===== config.mk =====
export PLATFORM = asap7
export DESIGN_NAME = cmd_frame_engine
export DESIGN_NICKNAME = d
export VERILOG_FILES = /design/src/rtl/cmd_frame_pkg.sv /design/src/rtl/cmd_payload_buffer.sv /design/src/rtl/cmd_frame_engine.sv
export SDC_FILE = /design/constraint.sdc
export NUM_CORES = 1
export LEC_CHECK = 0
export BUFFER_PORTS_ARGS = -buffer_cell BUFx2_ASAP7_75t_R
export CORE_UTILIZATION = 61
export CORNER = BC
export DETAILED_ROUTE_END_ITERATION = 8
export PLACE_DENSITY = 0.83
export SYNTH_ARGS = -nofsm -noshare
export SYNTH_HDL_FRONTEND = slang
export SYNTH_SLANG_ARGS = --single-unit

===== constraint.sdc =====
# times in ps, capacitances in fF
create_clock -name clk -period 623 [get_ports clk]
set_input_delay 93.45 -clock clk [delete_from_list [all_inputs] [get_ports clk]]
set_output_delay 93.45 -clock clk [all_outputs]
set_load 5 [all_outputs]

===== src/rtl/cmd_frame_pkg.sv =====
// cmd_frame_pkg
// Shared definitions for the command frame engine: FSM state encoding,
// command/response byte values, NAK error codes and state-class helpers.
package cmd_frame_pkg;

    typedef enum logic [3:0] {
        S_IDLE,
        S_CMD,
        S_ADDR,
        S_COUNT,
        S_PAYLOAD,
        S_CHK,
        S_WRITE,
        S_RD_REQ,
        S_RD_WAIT,
        S_RD_TX,
        S_RD_CHK,
        S_RESP
    } state_t;

    localparam logic [7:0] CMD_WRITE = 8'h57;
    localparam logic [7:0] CMD_READ  = 8'h52;
    localparam logic [7:0] ACK       = 8'h06;
    localparam logic [7:0] NAK       = 8'h15;

    localparam logic [7:0] ERR_CMD        = 8'h01;
    localparam logic [7:0] ERR_COUNT      = 8'h02;
    localparam logic [7:0] ERR_CHK        = 8'h03;
    localparam logic [7:0] ERR_TIMEOUT    = 8'h04;
    localparam logic [7:0] ERR_RD_TIMEOUT = 8'h05;

    // States that are receiving a frame: inter-byte timeout applies here.
    function automatic logic is_rx_state(input state_t s);
        return s inside {S_CMD, S_ADDR, S_COUNT, S_PAYLOAD, S_CHK};
    endfunction

    // States in which an incoming byte cannot be used and is discarded.
    function automatic logic is_drop_state(input state_t s);
        return s inside {S_WRITE, S_RD_REQ, S_RD_WAIT, S_RD_TX, S_RD_CHK, S_RESP};
    endfunction

endpackage


===== src/rtl/cmd_payload_buffer.sv =====
// cmd_payload_buffer
// Write-payload store: written one byte at a time through byte-lane enables,
// read one whole register at a time (combinational read).
// Ports:
//   clk      clock
//   wr_idx   register slot being filled
//   wr_be    one-hot byte-lane enable (all zero = no write)
//   wr_byte  byte written into the enabled lane
//   rd_idx   register slot being read
//   rd_data  full register value at rd_idx
module cmd_payload_buffer
    import cmd_frame_pkg::*;
#(
    parameter int WORD_WIDTH = 8,
    parameter int REG_WIDTH  = 4,
    parameter int DEPTH      = 4,
    parameter int IDX_W      = 2
) (
    input  logic                            clk,
    input  logic [IDX_W-1:0]                wr_idx,
    input  logic [REG_WIDTH-1:0]            wr_be,
    input  logic [WORD_WIDTH-1:0]           wr_byte,
    input  logic [IDX_W-1:0]                rd_idx,
    output logic [REG_WIDTH*WORD_WIDTH-1:0] rd_data
);

    logic [REG_WIDTH*WORD_WIDTH-1:0] mem [DEPTH];

    // Contents carry no reset: every slot is rewritten before it is read.
    always_ff @(posedge clk) begin
        for (int l = 0; l < REG_WIDTH; l++) begin
            if (wr_be[l]) begin
                mem[wr_idx][l*WORD_WIDTH +: WORD_WIDTH] <= wr_byte;
            end
        end
    end

    assign rd_data = mem[rd_idx];

endmodule


===== src/rtl/cmd_frame_engine.sv =====
// cmd_frame_engine
// Parses SYNC/CMD/ADDR/N/payload/CHK frames from a byte stream, buffers write
// payload until the checksum verifies, then issues burst register writes or
// reads (auto-incrementing address) and streams ACK/NAK responses and read
// data to the TX FIFO under backpressure.
// Ports:
//   clk, i_reset_n            clock, asynchronous active-low reset
//   i_rx_data/i_rx_valid      received byte strobe (no backpressure)
//   o_tx_data/o_tx_valid      response byte, held until i_tx_ready
//   i_tx_ready                TX FIFO can accept
//   o_w_en/o_w_addr/o_w_value register write strobe
//   o_r_en/o_r_addr           register read strobe
//   i_r_value/i_r_valid       read return data
//   o_busy                    engine not idle
//   o_err_count               saturating count of NAKs sent plus dropped bytes
module cmd_frame_engine
    import cmd_frame_pkg::*;
#(
    parameter int                    WORD_WIDTH    = 8,
    parameter int                    REG_WIDTH     = 4,
    parameter int                    ADDR_WORDS    = 1,
    parameter int                    MAX_BURST     = 4,
    parameter logic [WORD_WIDTH-1:0] SYNC          = 8'hA5,
    parameter int                    TIMEOUT       = 100000,
    parameter int                    LITTLE_ENDIAN = 0
) (
    input  logic                             clk,
    input  logic                             i_reset_n,
    input  logic [WORD_WIDTH-1:0]            i_rx_data,
    input  logic                             i_rx_valid,
    output logic [WORD_WIDTH-1:0]            o_tx_data,
    output logic                             o_tx_valid,
    input  logic                             i_tx_ready,
    output logic                             o_w_en,
    output logic [ADDR_WORDS*WORD_WIDTH-1:0] o_w_addr,
    output logic [REG_WIDTH*WORD_WIDTH-1:0]  o_w_value,
    output logic                             o_r_en,
    output logic [ADDR_WORDS*WORD_WIDTH-1:0] o_r_addr,
    input  logic [REG_WIDTH*WORD_WIDTH-1:0]  i_r_value,
    input  logic                             i_r_valid,
    output logic                             o_busy,
    output logic [7:0]                       o_err_count
);

    localparam int AW    = ADDR_WORDS * WORD_WIDTH;
    localparam int RW    = REG_WIDTH * WORD_WIDTH;
    localparam int IDX_W = (MAX_BURST > 1) ? $clog2(MAX_BURST) : 1;
    localparam int TW    = $clog2(TIMEOUT + 1);

    state_t                  state_q, state_d;
    logic [AW-1:0]           addr_q, addr_d;
    logic [WORD_WIDTH-1:0]   n_q, n_d;
    logic [WORD_WIDTH-1:0]   beat_q, beat_d;
    logic [WORD_WIDTH-1:0]   bidx_q, bidx_d;
    logic [WORD_WIDTH-1:0]   chk_q, chk_d;
    logic                    is_rd_q, is_rd_d;
    logic                    nak_q, nak_d;
    logic [7:0]              code_q, code_d;
    logic [RW-1:0]           rdata_q, rdata_d;
    logic [TW-1:0]           tmo_q, tmo_d;
    logic [7:0]              err_q, err_d;

    logic [REG_WIDTH-1:0]    buf_we;
    logic [RW-1:0]           buf_rd;
    logic                    tx_valid, w_en, r_en, drop, nak_sent, tmo_hit;
    logic [WORD_WIDTH-1:0]   tx_data;
    logic [8:0]              err_sum;

    // Byte k of a register (in stream order) lives in this lane.
    function automatic int lane_of(input logic [WORD_WIDTH-1:0] k);
        return (LITTLE_ENDIAN != 0) ? int'(k) : REG_WIDTH - 1 - int'(k);
    endfunction

    cmd_payload_buffer #(
        .WORD_WIDTH (WORD_WIDTH),
        .REG_WIDTH  (REG_WIDTH),
        .DEPTH      (MAX_BURST),
        .IDX_W      (IDX_W)
    ) u_buf (
        .clk     (clk),
        .wr_idx  (beat_q[IDX_W-1:0]),
        .wr_be   (buf_we),
        .wr_byte (i_rx_data),
        .rd_idx  (beat_q[IDX_W-1:0]),
        .rd_data (buf_rd)
    );

    always_comb begin
        state_d  = state_q;
        addr_d   = addr_q;
        n_d      = n_q;
        beat_d   = beat_q;
        bidx_d   = bidx_q;
        chk_d    = chk_q;
        is_rd_d  = is_rd_q;
        nak_d    = nak_q;
        code_d   = code_q;
        rdata_d  = rdata_q;
        tmo_d    = '0;
        buf_we   = '0;
        tx_valid = 1'b0;
        tx_data  = '0;
        w_en     = 1'b0;
        r_en     = 1'b0;
        nak_sent = 1'b0;
        drop     = i_rx_valid && is_drop_state(state_q);
        tmo_hit  = (tmo_q == TW'(TIMEOUT - 1));

        // A byte arriving on the expiry cycle wins and restarts the count.
        if (is_rx_state(state_q)) begin
            tmo_d = i_rx_valid ? '0 : tmo_q + 1'b1;
        end

        case (state_q)
            S_IDLE: begin
                if (i_rx_valid && i_rx_data == SYNC) begin
                    state_d = S_CMD;
                    nak_d   = 1'b0;
                end
            end
            S_CMD: begin
                if (i_rx_valid) begin
                    chk_d  = i_rx_data;
                    bidx_d = '0;
                    addr_d = '0;
                    if (i_rx_data == WORD_WIDTH'(CMD_WRITE)) begin
                        is_rd_d = 1'b0;
                        state_d = S_ADDR;
                    end else if (i_rx_data == WORD_WIDTH'(CMD_READ)) begin
                        is_rd_d = 1'b1;
                        state_d = S_ADDR;
                    end else begin
                        state_d = S_RESP;
                        nak_d   = 1'b1;
                        code_d  = ERR_CMD;
                    end
                end
            end
            S_ADDR: begin
                if (i_rx_valid) begin
                    chk_d  = chk_q ^ i_rx_data;
                    addr_d = (addr_q << WORD_WIDTH) | AW'(i_rx_data);
                    if (bidx_q == WORD_WIDTH'(ADDR_WORDS - 1)) begin
                        bidx_d  = '0;
                        state_d = S_COUNT;
                    end else begin
                        bidx_d = bidx_q + 1'b1;
                    end
                end
            end
            S_COUNT: begin
                if (i_rx_valid) begin
                    chk_d  = chk_q ^ i_rx_data;
                    n_d    = i_rx_data;
                    beat_d = '0;
                    bidx_d = '0;
                    if (i_rx_data == '0 || i_rx_data > WORD_WIDTH'(MAX_BURST)) begin
                        state_d = S_RESP;
                        nak_d   = 1'b1;
                        code_d  = ERR_COUNT;
                    end else begin
                        state_d = is_rd_q ? S_CHK : S_PAYLOAD;
                    end
                end
            end
            S_PAYLOAD: begin
                if (i_rx_valid) begin
                    chk_d                  = chk_q ^ i_rx_data;
                    buf_we[lane_of(bidx_q)] = 1'b1;
                    if (bidx_q == WORD_WIDTH'(REG_WIDTH - 1)) begin
                        bidx_d = '0;
                        if (beat_q == n_q - 1'b1) begin
                            beat_d  = '0;
                            state_d = S_CHK;
                        end else begin
                            beat_d = beat_q + 1'b1;
                        end
                    end else begin
                        bidx_d = bidx_q + 1'b1;
                    end
                end
            end
            S_CHK: begin
                if (i_rx_valid) begin
                    bidx_d = '0;
                    beat_d = '0;
                    if (i_rx_data != chk_q) begin
                        state_d = S_RESP;
                        nak_d   = 1'b1;
                        code_d  = ERR_CHK;
                    end else if (is_rd_q) begin
                        // Checksum register is reused to accumulate read data.
                        chk_d   = '0;
                        state_d = S_RESP;
                    end else begin
                        state_d = S_WRITE;
                    end
                end
            end
            S_WRITE: begin
                w_en   = 1'b1;
                addr_d = addr_q + 1'b1;
                if (beat_q == n_q - 1'b1) begin
                    state_d = S_RESP;
                    bidx_d  = '0;
                end else begin
                    beat_d = beat_q + 1'b1;
                end
            end
            S_RD_REQ: begin
                r_en    = 1'b1;
                state_d = S_RD_WAIT;
            end
            S_RD_WAIT: begin
                tmo_d = tmo_q + 1'b1;
                if (i_r_valid) begin
                    rdata_d = i_r_value;
                    bidx_d  = '0;
                    state_d = S_RD_TX;
                end else if (tmo_hit) begin
                    state_d = S_RESP;
                    nak_d   = 1'b1;
                    code_d  = ERR_RD_TIMEOUT;
                    bidx_d  = '0;
                end
            end
            S_RD_TX: begin
                tx_valid = 1'b1;
                tx_data  = rdata_q[lane_of(bidx_q)*WORD_WIDTH +: WORD_WIDTH];
                if (i_tx_ready) begin
                    chk_d = chk_q ^ tx_data;
                    if (bidx_q == WORD_WIDTH'(REG_WIDTH - 1)) begin
                        bidx_d = '0;
                        addr_d = addr_q + 1'b1;
                        if (beat_q == n_q - 1'b1) begin
                            state_d = S_RD_CHK;
                        end else begin
                            beat_d  = beat_q + 1'b1;
                            state_d = S_RD_REQ;
                        end
                    end else begin
                        bidx_d = bidx_q + 1'b1;
                    end
                end
            end
            S_RD_CHK: begin
                tx_valid = 1'b1;
                tx_data  = chk_q;
                if (i_tx_ready) begin
                    state_d = S_IDLE;
                end
            end
            S_RESP: begin
                // bidx selects the response byte: 0 = ACK/NAK, 1 = error code.
                tx_valid = 1'b1;
                if (bidx_q == '0) begin
                    tx_data = nak_q ? WORD_WIDTH'(NAK) : WORD_WIDTH'(ACK);
                end else begin
                    tx_data = WORD_WIDTH'(code_q);
                end
                if (i_tx_ready) begin
                    if (bidx_q == '0 && nak_q) begin
                        nak_sent = 1'b1;
                        bidx_d   = bidx_q + 1'b1;
                    end else if (bidx_q == '0 && is_rd_q) begin
                        state_d = S_RD_REQ;
                    end else begin
                        state_d = S_IDLE;
                    end
                end
            end
            default: state_d = S_IDLE;
        endcase

        if (is_rx_state(state_q) && !i_rx_valid && tmo_hit) begin
            state_d = S_RESP;
            nak_d   = 1'b1;
            code_d  = ERR_TIMEOUT;
            bidx_d  = '0;
        end

        err_sum = {1'b0, err_q} + {8'd0, drop} + {8'd0, nak_sent};
        err_d   = err_sum[8] ? 8'hFF : err_sum[7:0];
    end

    always_ff @(posedge clk or negedge i_reset_n) begin
        if (!i_reset_n) begin
            state_q <= S_IDLE;
            addr_q  <= '0;
            n_q     <= '0;
            beat_q  <= '0;
            bidx_q  <= '0;
            chk_q   <= '0;
            is_rd_q <= 1'b0;
            nak_q   <= 1'b0;
            code_q  <= '0;
            rdata_q <= '0;
            tmo_q   <= '0;
            err_q   <= '0;
        end else begin
            state_q <= state_d;
            addr_q  <= addr_d;
            n_q     <= n_d;
            beat_q  <= beat_d;
            bidx_q  <= bidx_d;
            chk_q   <= chk_d;
            is_rd_q <= is_rd_d;
            nak_q   <= nak_d;
            code_q  <= code_d;
            rdata_q <= rdata_d;
            tmo_q   <= tmo_d;
            err_q   <= err_d;
        end
    end

    // Outputs decode from the state register, so reset clears them at once.
    assign o_tx_valid  = tx_valid;
    assign o_tx_data   = tx_data;
    assign o_w_en      = w_en;
    assign o_w_addr    = w_en ? addr_q : '0;
    assign o_w_value   = w_en ? buf_rd : '0;
    assign o_r_en      = r_en;
    assign o_r_addr    = r_en ? addr_q : '0;
    assign o_busy      = (state_q != S_IDLE);
    assign o_err_count = err_q;

endmodule


# Yosys cells after proc, flatten, opt, wreduce, memory -nomap -nowiden

Memory sizes are Yosys's and may differ from the RTL's.
Cells that the tools add are included.

Divide/modulo/power cells: 0
Shift-type cells: 1
Eq/ne operators: 53
Order comparisons: 3
Reductions and logical operators: 36
Bitwise logic cells: 2
Muxes and demuxes: 110
Multiply operators: 0
$add $sub $neg: 8

Operator list:

| kind                                                                  | count |
|---|---|
| 8-bit two-way mux                                                     | 40 |
| 8-bit one-hot mux with 4 select lines                                 | 4 |
| 4-bit two-way mux                                                     | 26 |
| 8-bit one-hot mux with 7 select lines                                 | 1 |
| 17-bit two-way mux                                                    | 3 |
| 4-bit one-hot mux with 12 select lines                                | 1 |
| 3-bit by 2-bit != test with 1-bit output, second input constant       | 13 |
| 32-bit two-way mux                                                    | 1 |
| 32-bit by 12-bit variable part select with 8-bit output               | 1 |
| 1-bit two-way mux                                                     | 29 |
| 3-bit by 1-bit != test with 1-bit output, second input constant       | 9 |
| 8-bit by 1-bit adder with 8-bit output, second input constant         | 3 |
| 8-bit one-hot mux with 3 select lines                                 | 1 |
| 17-bit by 1-bit adder with 17-bit output, second input constant       | 1 |
| 17-bit equality test, second input constant                           | 1 |
| 4-bit by 3-bit equality test with 1-bit output, second input constant | 4 |
| 4-bit equality test, second input constant                            | 4 |
| 8-bit by 7-bit equality test with 1-bit output, second input constant | 2 |
| 8-bit logical NOT                                                     | 2 |
| 16-bit AND reduction                                                  | 1 |
| 4-bit nonzero test                                                    | 4 |
| 8-bit bitwise XOR                                                     | 2 |
| 2-bit != test, second input constant                                  | 7 |
| 6-bit nonzero test                                                    | 2 |
| other kinds (37)                                                      | 51 |

ROM bits: 0
Register bits: 111
Logic and storage cells: 226
Bits in latches: 0
RAM bits: 128
Memories kept: 1

Memories:

| memory    | words | bits a word | rd ports | clocked after memory_dff | write ports | RTL line                 | text |
|---|---|---|---|---|---|---|---|
| u_buf.mem | 4     | 32          | 1        | 0                        | 1           | cmd_payload_buffer.sv:27 | `logic [REG_WIDTH*WORD_WIDTH-1:0] mem [DEPTH];` |

# Depth between registers and ports, before layout

Gate-level depths: netlist of the first run.

Depth after elaboration: 9
Gate-level depth with buffers: 13

# Hierarchy

A second synthesis of the first run with hierarchy kept.

Cells, all modules: 1575
Area total of the unflattened synthesis: 197.996 um^2

By module, submodules not included:

| module             | area each (um^2) | times used | cells each | seq. area each (um^2) |
|---|---|---|---|---|
| cmd_frame_engine   | 108.388          | 1          | 845        | 40.182 |
| cmd_payload_buffer | 89.609           | 1          | 730        | 37.325 |

# Worst setup path after synthesis of the first run

Ideal clock, no wire load.

Path type: reg-to-reg
Start point: reg state_q[2]
End point: reg err_q[1] (netlist: o_err_count[1])
Arrival time: 318.6 ps
Path buffers: 2
Setup time: 14.6 ps
Path slack: 289.8 ps
Stages on the path, launching flop included: 14
Required time: 608.4 ps
Path through: DFFASRHQNx1 -> BUFx3 -> INVx1 -> BUFx3 -> OR4x1 -> OR3x1 -> NOR2x1 -> FAx1 -> OR3x1 -> OR2x2 -> OR3x1 -> INVx1 -> AND3x1 -> OR2x2

Longest elaborated chain between the ends: 6
Elaborated cells between the ends (all ways): 12
Classes of those cells: add/sub (2); eq/ne (6); mux (2); reduce/logical (2)

RTL lines:

| what                                                                   | RTL line                | text |
|---|---|---|
| start, declared                                                        | cmd_frame_engine.sv:50  | `state_t state_q, state_d;` |
| start signal, assigned                                                 | cmd_frame_engine.sv:301 | `state_q <= state_d;` |
| 4-bit by 3-bit equality test with 1-bit output (tied with other cells) | cmd_frame_pkg.sv:39     | `return s inside {S_WRITE, S_RD_REQ, S_RD_WAIT, S_RD_TX, S_RD_CHK, S_RESP};` |
| 6-bit nonzero test                                                     | cmd_frame_pkg.sv:39     |  |
| 1-bit logical AND                                                      | cmd_frame_engine.sv:106 | `drop = i_rx_valid && is_drop_state(state_q);` |
| 8-bit by 1-bit adder with 9-bit output                                 | cmd_frame_engine.sv:282 | `err_sum = {1'b0, err_q} + {8'd0, drop} + {8'd0, nak_sent};` |
| 9-bit by 1-bit adder with 9-bit output *                               | cmd_frame_engine.sv:282 |  |
| 8-bit two-way mux *                                                    | cmd_frame_engine.sv:283 | `err_d = err_sum[8] ? 8'hFF : err_sum[7:0];` |
| net err_d[1]                                                           | cmd_frame_engine.sv:61  | `logic [7:0] err_q, err_d;` |
| end signal, assigned                                                   | cmd_frame_engine.sv:312 | `err_q <= err_d;` |
| end, declared                                                          | cmd_frame_engine.sv:61  |  |

Mark *: on every way through the listed nets, which the timed path passes. The rest lies on a longest branch.
A chain may end at the register's enable or synchronous reset.

# Final worst setup path of the first run

Start point: reg state_q[2]
End point: out o_w_value[27]

Longest elaborated chain between the ends: 3

RTL lines:

| what                                           | RTL line                | text |
|---|---|---|
| 4-bit by 3-bit equality test with 1-bit output | cmd_frame_engine.sv:114 | `case (state_q)` |
| 1-bit two-way mux                              | cmd_frame_engine.sv:114 |  |
| 32-bit two-way mux                             | cmd_frame_engine.sv:321 | `assign o_w_value = w_en ? buf_rd : '0;` |
| end, declared                                  | cmd_frame_engine.sv:36  | `output logic [REG_WIDTH*WORD_WIDTH-1:0] o_w_value,` |

Every way passes these cells.

==> results of run 1 <==
==> worst max-delay path: cells and delay by family (launching register included) <==
kind	cells	cell delay, ps
flip-flops	1	82
AND/OR/NAND/NOR	2	70
buffers and inverters	4	158
AO/OA/AOI/OAI	1	24
==> metrics by stage <==
step                instances  total power, mW
CTS                      1785             2.06
floorplan                1605             1.55
detailed placement       1736             1.61
global placement         1736             1.60
finish                   1785             2.06
global route             1785             2.11
==> report_power, final <==
| group | internal [mW] | leakage, nW | switching (mW) |
|---|---|---|---|
| logic | 0.392 | 88.2 | 0.334 |
| clock network | 0.257 | 5.50 | 0.201 |
| registers | 0.769 | 30.3 | 0.105 |
==> routing by layer <==
layer | GRT usage (%) | up-vias | routed length (µm)
M1 | - | 5270 | -
M2 | 27.7 | 7542 | 1360
M3 | 24.6 | 911 | 1920
M4 | 1.89 | 117 | 429
M5 | 2.14 | 2 | 104
M6 | 0 | 0 | 0
M7 | 0 | - | 0
==> cell usage after synthesis (21+ instances only) <==
library cell and number:
DFFHQNx1 128, NAND2x1 166, AND2x2 45, INVx1 155, BUFx2 112, OAI21x1 21, OA21x2 132, AO32x1 24
OR3x1 26, AND3x1 67, DFFASRHQNx1 106, NOR2x1 111, OA211x2 85, AO21x1 176
==> final timing paths <==
check	to	slack, ps	cells past startpoint
min in group asynchronous	addr_q[6]	60	1
max in group asynchronous	tmo_q[1]	462	2
worst min register to register	code_q[0]	40	1
worst max register to register	bidx_q[7]	189	10
worst max-delay path	o_w_value[27]	106	7
worst min-delay path	rdata_q[22]	32	2
==> flip-flops by register name (all words and copies together), names as in the netlist <==
| signal | flops |
|---|---|
| o_err_count | 8 |
| addr_q | 8 |
| tmo_q | 17 |
| code_q | 3 |
| nak_q | 1 |
| u_buf.mem | 128 |
| chk_q | 8 |
| beat_q | 8 |
| rdata_q | 32 |
| n_q | 8 |
| is_rd_q | 1 |
| bidx_q | 8 |
| state_q | 4 |
==> final cells by class <==
class                           instances  area, µm²
Tap cell                              130       3.79
Clock buffer                           46       6.50
Multi-Input combinational cell        992       98.3
Clock inverter                          3      0.204
Sequential cell                       234       77.5
Timing Repair Buffer                  118       8.81
Fill cell                            1606        103
Tie cell                              106       4.64
Inverter                              156       6.84
==> logic make-up after synthesis <==
kind of cell	count (synthesis)	share of synthesized area [%]
other	1	0.0229
AOI/OAI and AO/OA	486	26.6
adders and majority gates	2	0.175
and+or+nand+nor	482	22.8
DFF	234	40.5
buffers and inverters	273	8.07
xor gates and xnor gates	22	1.85
==> impl_metrics.ini, run 1 <==
[status]
status = completed

[finish]
final_cell_mix = 176 x AO21x1, 166 x NAND2x1, 155 x INVx1
layout-drive-gt1-share_pct = 29.0
synthToLayoutAreaGrowth_pct = 8.00
antenna_cells = 0
final_area_um2 = 207
final_core_util_pct = 66.7
nNetsFinal = 1681
final_common_cell = AO21x1

[die]
core_um2 = 310
num_rows = 65
dieArea_um2 = 388
start_util_pct = 61.7
pin_count = 113
die_h_um = 19.7
die_w_um = 19.7

[global_routing]
grt_pass1_wl_mm = 6.00
grt_pass1_vias = 12200
globalRouteTotalUtil_pct = 11.6
grt-ovfl-total = 0
grt_max_degree = 135

[sta]
setup_ws_ps = 106
relSlewSlack_pct = 31.2
slew_viol_final = 0
fin_crit_ps = 517
skew_ps = 6.66
hold_viol_final = 0
setup_viol = 0
max_slew.worst_pin.slew_ps = 220
min_period_over_period_pct = 83.0
hold_ws_ps = 31.5
tns_ps = 0
fmax_ghz = 1.93
rsz0062_at_grt = false

[drt]
ant_nets = 0
drt-initial-drc-count = 358
wire_per_inst_um = 2.14
wl_mm = 3.82
first_pass_iters = 4
drc_errors = 0
via_count = 13800
via_per_inst = 7.75

[synth]
syn_area_per_cell_um2 = 0.128
yosysUniqueCellTypes = 44
seq_area_frac_synth_pct = 40.5
ys_ff_latch = 234
synth_top_area_share_pct = 21.0
synthFlopType = DFFHQNx1
async_flop_share_pct = 45.3
synth_area_leaders = DFFASRHQNx1 21%, DFFHQNx1 20%, AO21x1 8.1%
synth.largest_area_cell = DFFASRHQNx1
syn-cell-area_um2 = 191
yosys_warnings = 1
synth_cells = 1500

[worst_setup_path]
path_max_fanout = 30
worstPathCellList = INVx1 > AND2x2 > NAND2x1 > INVx1 > BUFx3 > OA21x2 > BUFx2
crit_start = state_q[2]
slowest_stage = DFFASRHQNx1
slowest_delay_ps = 82
regToRegStartpoint = state_q[2]
path_common_cell = INVx1
cp-end-kind = output pin
worstSetupPathType = reg -> out
cp_data_arrival_time_ps = 423
cp.required_ps = 530
start_kind = flip-flop

[clock_network]
cts.sinks = 234
numCtsBuffers = 27
cts_tree = done
path_clk_slew_ps = 12
cts_max_path_buffers = 3
cts-root-buf = BUFx4
cts_hold_buf = 0
htree_num_levels = 1
cts_resized = 0
clock_latency_ps = 75
post-cts-setup-buffers = 0

[placed_design]
port_buffers = 112
placed_cell_area_um2 = 200
gp_congestion = 0.610
pre_cts_ws_ps = 190
hpwl_mm = 2.60

[power_and_ir_drop]
leakage_nw = 124
peakVddDrop_v = 0.00392
pwr_density_cell_nw_per_um2 = 9960

[worst_hold_path]
min_from = i_r_value[22]
hp-class = in -> reg

[run]
maxCapViolations = 0
Power figures use the tool's default switching activity.
==> run 2, diff against run 1 <==
==> constraint.sdc (replaced) <==
# times in ps, capacitances in fF
create_clock -name clk -period 494 [get_ports clk]
set_input_delay 74.1 -clock clk [delete_from_list [all_inputs] [get_ports clk]]
set_output_delay 74.1 -clock clk [all_outputs]
set_load 5 [all_outputs]
==> run 2 against run 1 <==
Effect of this change:
- non-clock buffer count is 4 higher
- clock power is 23% higher
- register-to-register slack worse by 110 ps
- via count is 1.3% higher
- sequential power is 26% higher
- first-iteration DRC count is 38% higher
- hold slack worse by 21 ps
- global-route usage is 0.34 points higher
- clock skew hardly changed
- core utilization hardly changed
- flip-flop and latch count stayed put
- critical endpoint is now o_w_addr[1]
==> impl_metrics.ini, run 2 (synthesized netlist as in run 1, its figures left out) <==
[drt]
via_count = 14000
drt-initial-drc-count = 495
drc_errors = 0
via_per_inst = 7.84
wire_per_inst_um = 2.19
first_pass_iters = 4
wl_mm = 3.92
ant_nets = 0

[clock_network]
numCtsBuffers = 28
cts_tree = done
htree_num_levels = 1
post-cts-setup-buffers = 0
cts.sinks = 234
cts_hold_buf = 0
clock_latency_ps = 76
cts_resized = 0
cts_max_path_buffers = 3
path_clk_slew_ps = 13
cts-root-buf = BUFx4

[sta]
hold_viol_final = 0
skew_ps = 6.65
slew_viol_final = 0
rsz0062_at_grt = false
min_period_over_period_pct = 97.1
fin_crit_ps = 480
setup_viol = 0
setup_ws_ps = 14.3
fmax_ghz = 2.08
max_slew.worst_pin.slew_ps = 202
tns_ps = 0
relSlewSlack_pct = 37.0

[global_routing]
grt-ovfl-total = 0
grt_pass1_wl_mm = 6.19
globalRouteTotalUtil_pct = 11.9
grt_max_degree = 92
grt_pass1_vias = 12500

[finish]
multi_input_area_um2 = 98.3
fillCellCount = 1640
final_cell_mix = 176 x AO21x1, 166 x NAND2x1, 155 x INVx1
largest_reg_flops = 128
top_regs = u_buf.mem: 128 flops, rdata_q: 32 flops, tmo_q: 17 flops
synthToLayoutAreaGrowth_pct = 8.05
register_area_um2 = 77.5
antenna_cells = 0
final_common_cell = AO21x1
regMostFlops = u_buf.mem
layout-drive-gt1-share_pct = 29.1
nNetsFinal = 1686

[worst_setup_path]
worstPathCellList = INVx2 > AND2x2 > NAND2x1 > INVx1 > BUFx3 > AND2x2 > BUFx2
cp.required_ps = 420
worstSetupPathType = reg -> out
cp-end-kind = output pin
path_common_cell = AND2x2
cp_data_arrival_time_ps = 406
path_max_fanout = 31
start_kind = flip-flop
slowest_stage = DFFASRHQNx1
slowest_delay_ps = 83

[power_and_ir_drop]
peakVddDrop_v = 0.00504
switching_share_pct = 31.1
p_comb_share_pct = 35.4
leakage_nw = 124
p_int_mw = 1.78
clockPowerShare_pct = 21.8
p_seq_share_pct = 42.8
pwr_density_cell_nw_per_um2 = 12500
switchingPower_uw = 803

[worst_hold_path]
hp-class = in -> reg

[die]
die_w_um = 19.7
dieArea_um2 = 388
core_um2 = 310
num_rows = 65
start_util_pct = 61.7
die_h_um = 19.7
pin_count = 113

[placed_design]
gp_congestion = 0.585
port_buffers = 112
pre_cts_ws_ps = 95.2
hpwl_mm = 2.64

[status]
status = completed

[run]
maxCapViolations = 0
==> run 2: final timing paths <==
path,start,end,slack [ps],depth (start not counted)
max,state_q[1],o_w_addr[1],14,7
min reg2reg,code_q[0],code_q[0],41,1
min,i_r_value[29],rdata_q[29],11,2
max reg2reg,state_q[1],bidx_q[2],80,10
max in group asynchronous,i_reset_n,tmo_q[14],372,2
min in group asynchronous,i_reset_n,addr_q[3],24,1
==> run 2: area by class of cell <==
type	count	area share, %
timing repair buffer	122	4.43
multi-input combinational	992	47.6
tie	106	2.24
clock buffer	48	3.13
sequential	234	37.5
tap	130	1.83
inverter	156	3.31
==> run 2: worst max-delay path: cells and delay by family (launching register included) <==
family,cells,cell delay [ps]
buffers and inverters,4,131
DFF,1,83
and+or+nand+nor,3,93
==> run 2: stage by stage <==
stage	std cells	total power, mW	utilization (%)	instance area [µm²]	hold slack [ps]
6_report	1788	2.58	66.7	207	10.9
5_1_grt	1788	2.66	66.7	207	7.26
4_1_cts	1788	2.58	66.7	207	9.32
3_5_place_dp	1740	2.03	64.6	200	39.6
3_3_place_gp	1740	2.02	64.6	200	39.3
2_1_floorplan	1605	1.96	-	196	37.2
==> run 2: metal layers <==
layer  vias to the layer above  GRT usage [%]  wire length [µm]
M7                           -              0                 0
M6                           0              0                 0
M5                           0           2.37               119
M4                         125           2.53               500
M3                        1004           24.6              1920
M2                        7610           28.7              1380
M1                        5279              -                 -
==> run 2: power by group through the flow <==
stage | clock (mW) | combinational (mW) | sequential (mW)
after floorplan | 0 | 0.849 | 1.11
after detailed placement | 0 | 0.905 | 1.12
after global routing | 0.588 | 0.954 | 1.11
after CTS | 0.567 | 0.909 | 1.10
final | 0.563 | 0.914 | 1.10
after global placement | 0 | 0.900 | 1.12
==> run 3, diff against run 2 <==
--- a/config.mk
+++ b/config.mk
@@ -5,11 +5,12 @@
 export SDC_FILE = /design/constraint.sdc
 export NUM_CORES = 1
 export LEC_CHECK = 0
+export ABC_AREA = 1
 export BUFFER_PORTS_ARGS = -buffer_cell BUFx2_ASAP7_75t_R
 export CORE_UTILIZATION = 61
 export CORNER = BC
 export DETAILED_ROUTE_END_ITERATION = 8
-export PLACE_DENSITY = 0.83
+export PLACE_DENSITY = 0.82
 export SYNTH_ARGS = -nofsm -noshare
 export SYNTH_HDL_FRONTEND = slang
 export SYNTH_SLANG_ARGS = --single-unit
==> run 3 against run 2 <==
Effect of this change:
- cell area rose by 3.2%
- flip-flop and latch count unchanged
- combinational power up 65%
- maximum frequency increased by 16%
- hold slack improved by 0.61 ps
- critical path type unchanged
- via count shrank 4.1%
==> impl_metrics.ini, run 3 <==
[status]
status = completed

[die]
pin_count = 113
num_rows = 66
core_um2 = 319
dieArea_um2 = 396
start_util_pct = 61.4
die_w_um = 19.9
die_h_um = 19.9

[finish]
final_cell_mix = 264 x NOR2x1, 257 x INVx1, 205 x AO21x1
register_area_um2 = 77.5
antenna_cells = 0
final_area_um2 = 213
nNetsFinal = 1785
synthToLayoutAreaGrowth_pct = 9.06
final_common_cell = NOR2x1
multi_input_area_um2 = 99.9
largest_reg_flops = 128
layout-drive-gt1-share_pct = 19.1
fillCellCount = 1668
regMostFlops = u_buf.mem
top_regs = u_buf.mem: 128 flops, rdata_q: 32 flops, tmo_q: 17 flops

[drt]
wl_mm = 3.70
via_per_inst = 7.11
drt-initial-drc-count = 402
wire_per_inst_um = 1.96
ant_nets = 0
via_count = 13400
first_pass_iters = 4
drc_errors = 0

[synth]
synth.most_common_cell = NOR2x1
async_flop_share_pct = 45.3
synth_commonest_cells = 265 x NOR2x1, 257 x INVx1, 205 x AO21x1
synthFlopType = DFFHQNx1
synth_top_area_share_pct = 20.5
synth_area_leaders = DFFASRHQNx1 21%, DFFHQNx1 19%, NOR2x1 12%
ys_ff_latch = 234
yosysUniqueCellTypes = 44
syn_area_per_cell_um2 = 0.125
yosys_warnings = 1
seq_area_frac_synth_pct = 39.6
synth_cells = 1565
syn-cell-area_um2 = 196
synth.largest_area_cell = DFFASRHQNx1

[clock_network]
numCtsBuffers = 27
cts_max_path_buffers = 3
cts.sinks = 234
cts_hold_buf = 0
clock_latency_ps = 76
path_clk_slew_ps = 13
post-cts-setup-buffers = 0
cts_tree = done
htree_num_levels = 1
cts-root-buf = BUFx4
cts_resized = 0

[sta]
min_period_over_period_pct = 84.1
slew_viol_final = 0
max_slew.worst_pin.slew_ps = 206
rsz0062_at_grt = false
relSlewSlack_pct = 35.7
setup_viol = 0
tns_ps = 0
fmax_ghz = 2.41
fin_crit_ps = 415
hold_viol_final = 0
skew_ps = 6.83

[worst_setup_path]
worstPathCellList = INVx2 > NOR2x1 > NAND2x1 > INVx4 > OA21x2 > BUFx2
path_max_fanout = 35
cp.required_ps = 420
cp_data_arrival_time_ps = 341
start_kind = flip-flop
slowest_delay_ps = 55
cp-end-kind = output pin
slowest_stage = DFFASRHQNx1
worstSetupPathType = reg -> out

[power_and_ir_drop]
peakVddDrop_v = 0.00466
pwr_density_cell_nw_per_um2 = 14700
leakage_nw = 120
switchingPower_mw = 1.32
switching_share_pct = 42.1
p_seq_share_pct = 32.9
p_int_mw = 1.81
p_comb_share_pct = 48.2
power_mw = 3.13
clockPowerShare_pct = 18.9

[global_routing]
globalRouteTotalUtil_pct = 11.3
grt_pass1_vias = 12300
grt_max_degree = 107
grt-ovfl-total = 0
grt_pass1_wl_mm = 5.92

[placed_design]
hpwl_mm = 2.64
gp_congestion = 0.615
port_buffers = 112
placed_cell_area_um2 = 206

[run]
maxCapViolations = 0

[worst_hold_path]
hp-class = in -> reg
-- run 3: cell types whose count changed in the layout (fill, tap and decap cells not counted), moves of 23 or more --
| cell | change |
|---|---|
| INVx1 | +102 |
| OA211x2 | -85 |
| AO22x1 | +52 |
| NAND2x1 | -70 |
| AO21x1 | +29 |
| AOI21x1 | +24 |
| NOR2x1 | +153 |
| OAI21x1 | +23 |
| OA21x2 | -69 |
-- run 3: area by class of cell --
class	instances	area share (%)
clock buffer	42	3.00
clock inverter	6	0.219
inverter	265	5.51
multi-input combinational	986	46.8
sequential	234	36.3
tap	132	1.80
tie	106	2.17
timing repair buffer	119	4.14
-- run 3: cell families (layout without fill, tap and decap cells) --
group | Yosys count | in the layout | share of synthesized area, %
xor+xnor | 25 | 25 | 2.05
buf+inv | 344 | 432 | 9.32
simple gates | 506 | 506 | 24.4
other cells | 1 | 106 | 0.0224
fa+ha+maj | 1 | 1 | 0.104
compound gates | 454 | 454 | 24.5
flops | 234 | 234 | 39.6
-- run 3: path summary, 6_finish.rpt --
check	startpoint	endpoint	slack (ps)	cells after the start
max in group asynchronous	i_reset_n	chk_q[7]	420	2
setup reg to reg	bidx_q[1]	o_err_count[1]	107	15
setup / recovery	state_q[0]	o_w_value[7]	79	6
hold / removal	i_r_value[25]	rdata_q[25]	12	2
hold reg to reg	o_err_count[7]	o_err_count[7]	37	1
min in group asynchronous	i_reset_n	tmo_q[10]	20	2
-- run 3: power by group through the flow --
| stage | sequential, mW | combinational (mW) | clock, mW |
|---|---|---|---|
| final | 1.03 | 1.51 | 0.590 |
| after global routing | 1.04 | 1.57 | 0.617 |
| after CTS | 1.03 | 1.50 | 0.593 |
| after detailed placement | 1.05 | 1.50 | 0 |
| after global placement | 1.04 | 1.49 | 0 |
| after floorplan | 1.00 | 1.43 | 0 |
-- run 3: routing by layer --
metal	up-vias	GRT usage, %	routed length (µm)
M3	818	23.7	1850
M7	-	0	0
M2	7242	27.1	1330
M1	5275	-	-
M6	0	0	0
M5	0	1.89	99
M4	110	2.25	419
-- run 3: worst max-delay path: cells and delay by family, from the launching register on --
| kind | cells | cell delay [ps] |
|---|---|---|
| buf+inv | 3 | 88 |
| simple gates | 2 | 75 |
| flops | 1 | 55 |
| compound gates | 1 | 29 |
-- run 3: stage by stage --
step | std cells | util, % | worst slack [ps] | hold WS (ps)
5_1_grt | 1890 | 67.0 | 65.5 | 6.61
4_1_cts | 1890 | 67.0 | 79.9 | 8.96
2_1_floorplan | 1670 | - | 144 | 36.0
3_5_place_dp | 1842 | 64.8 | 112 | 36.9
6_report | 1890 | 67.0 | 78.7 | 11.5
3_3_place_gp | 1842 | 64.8 | 127 | 36.9
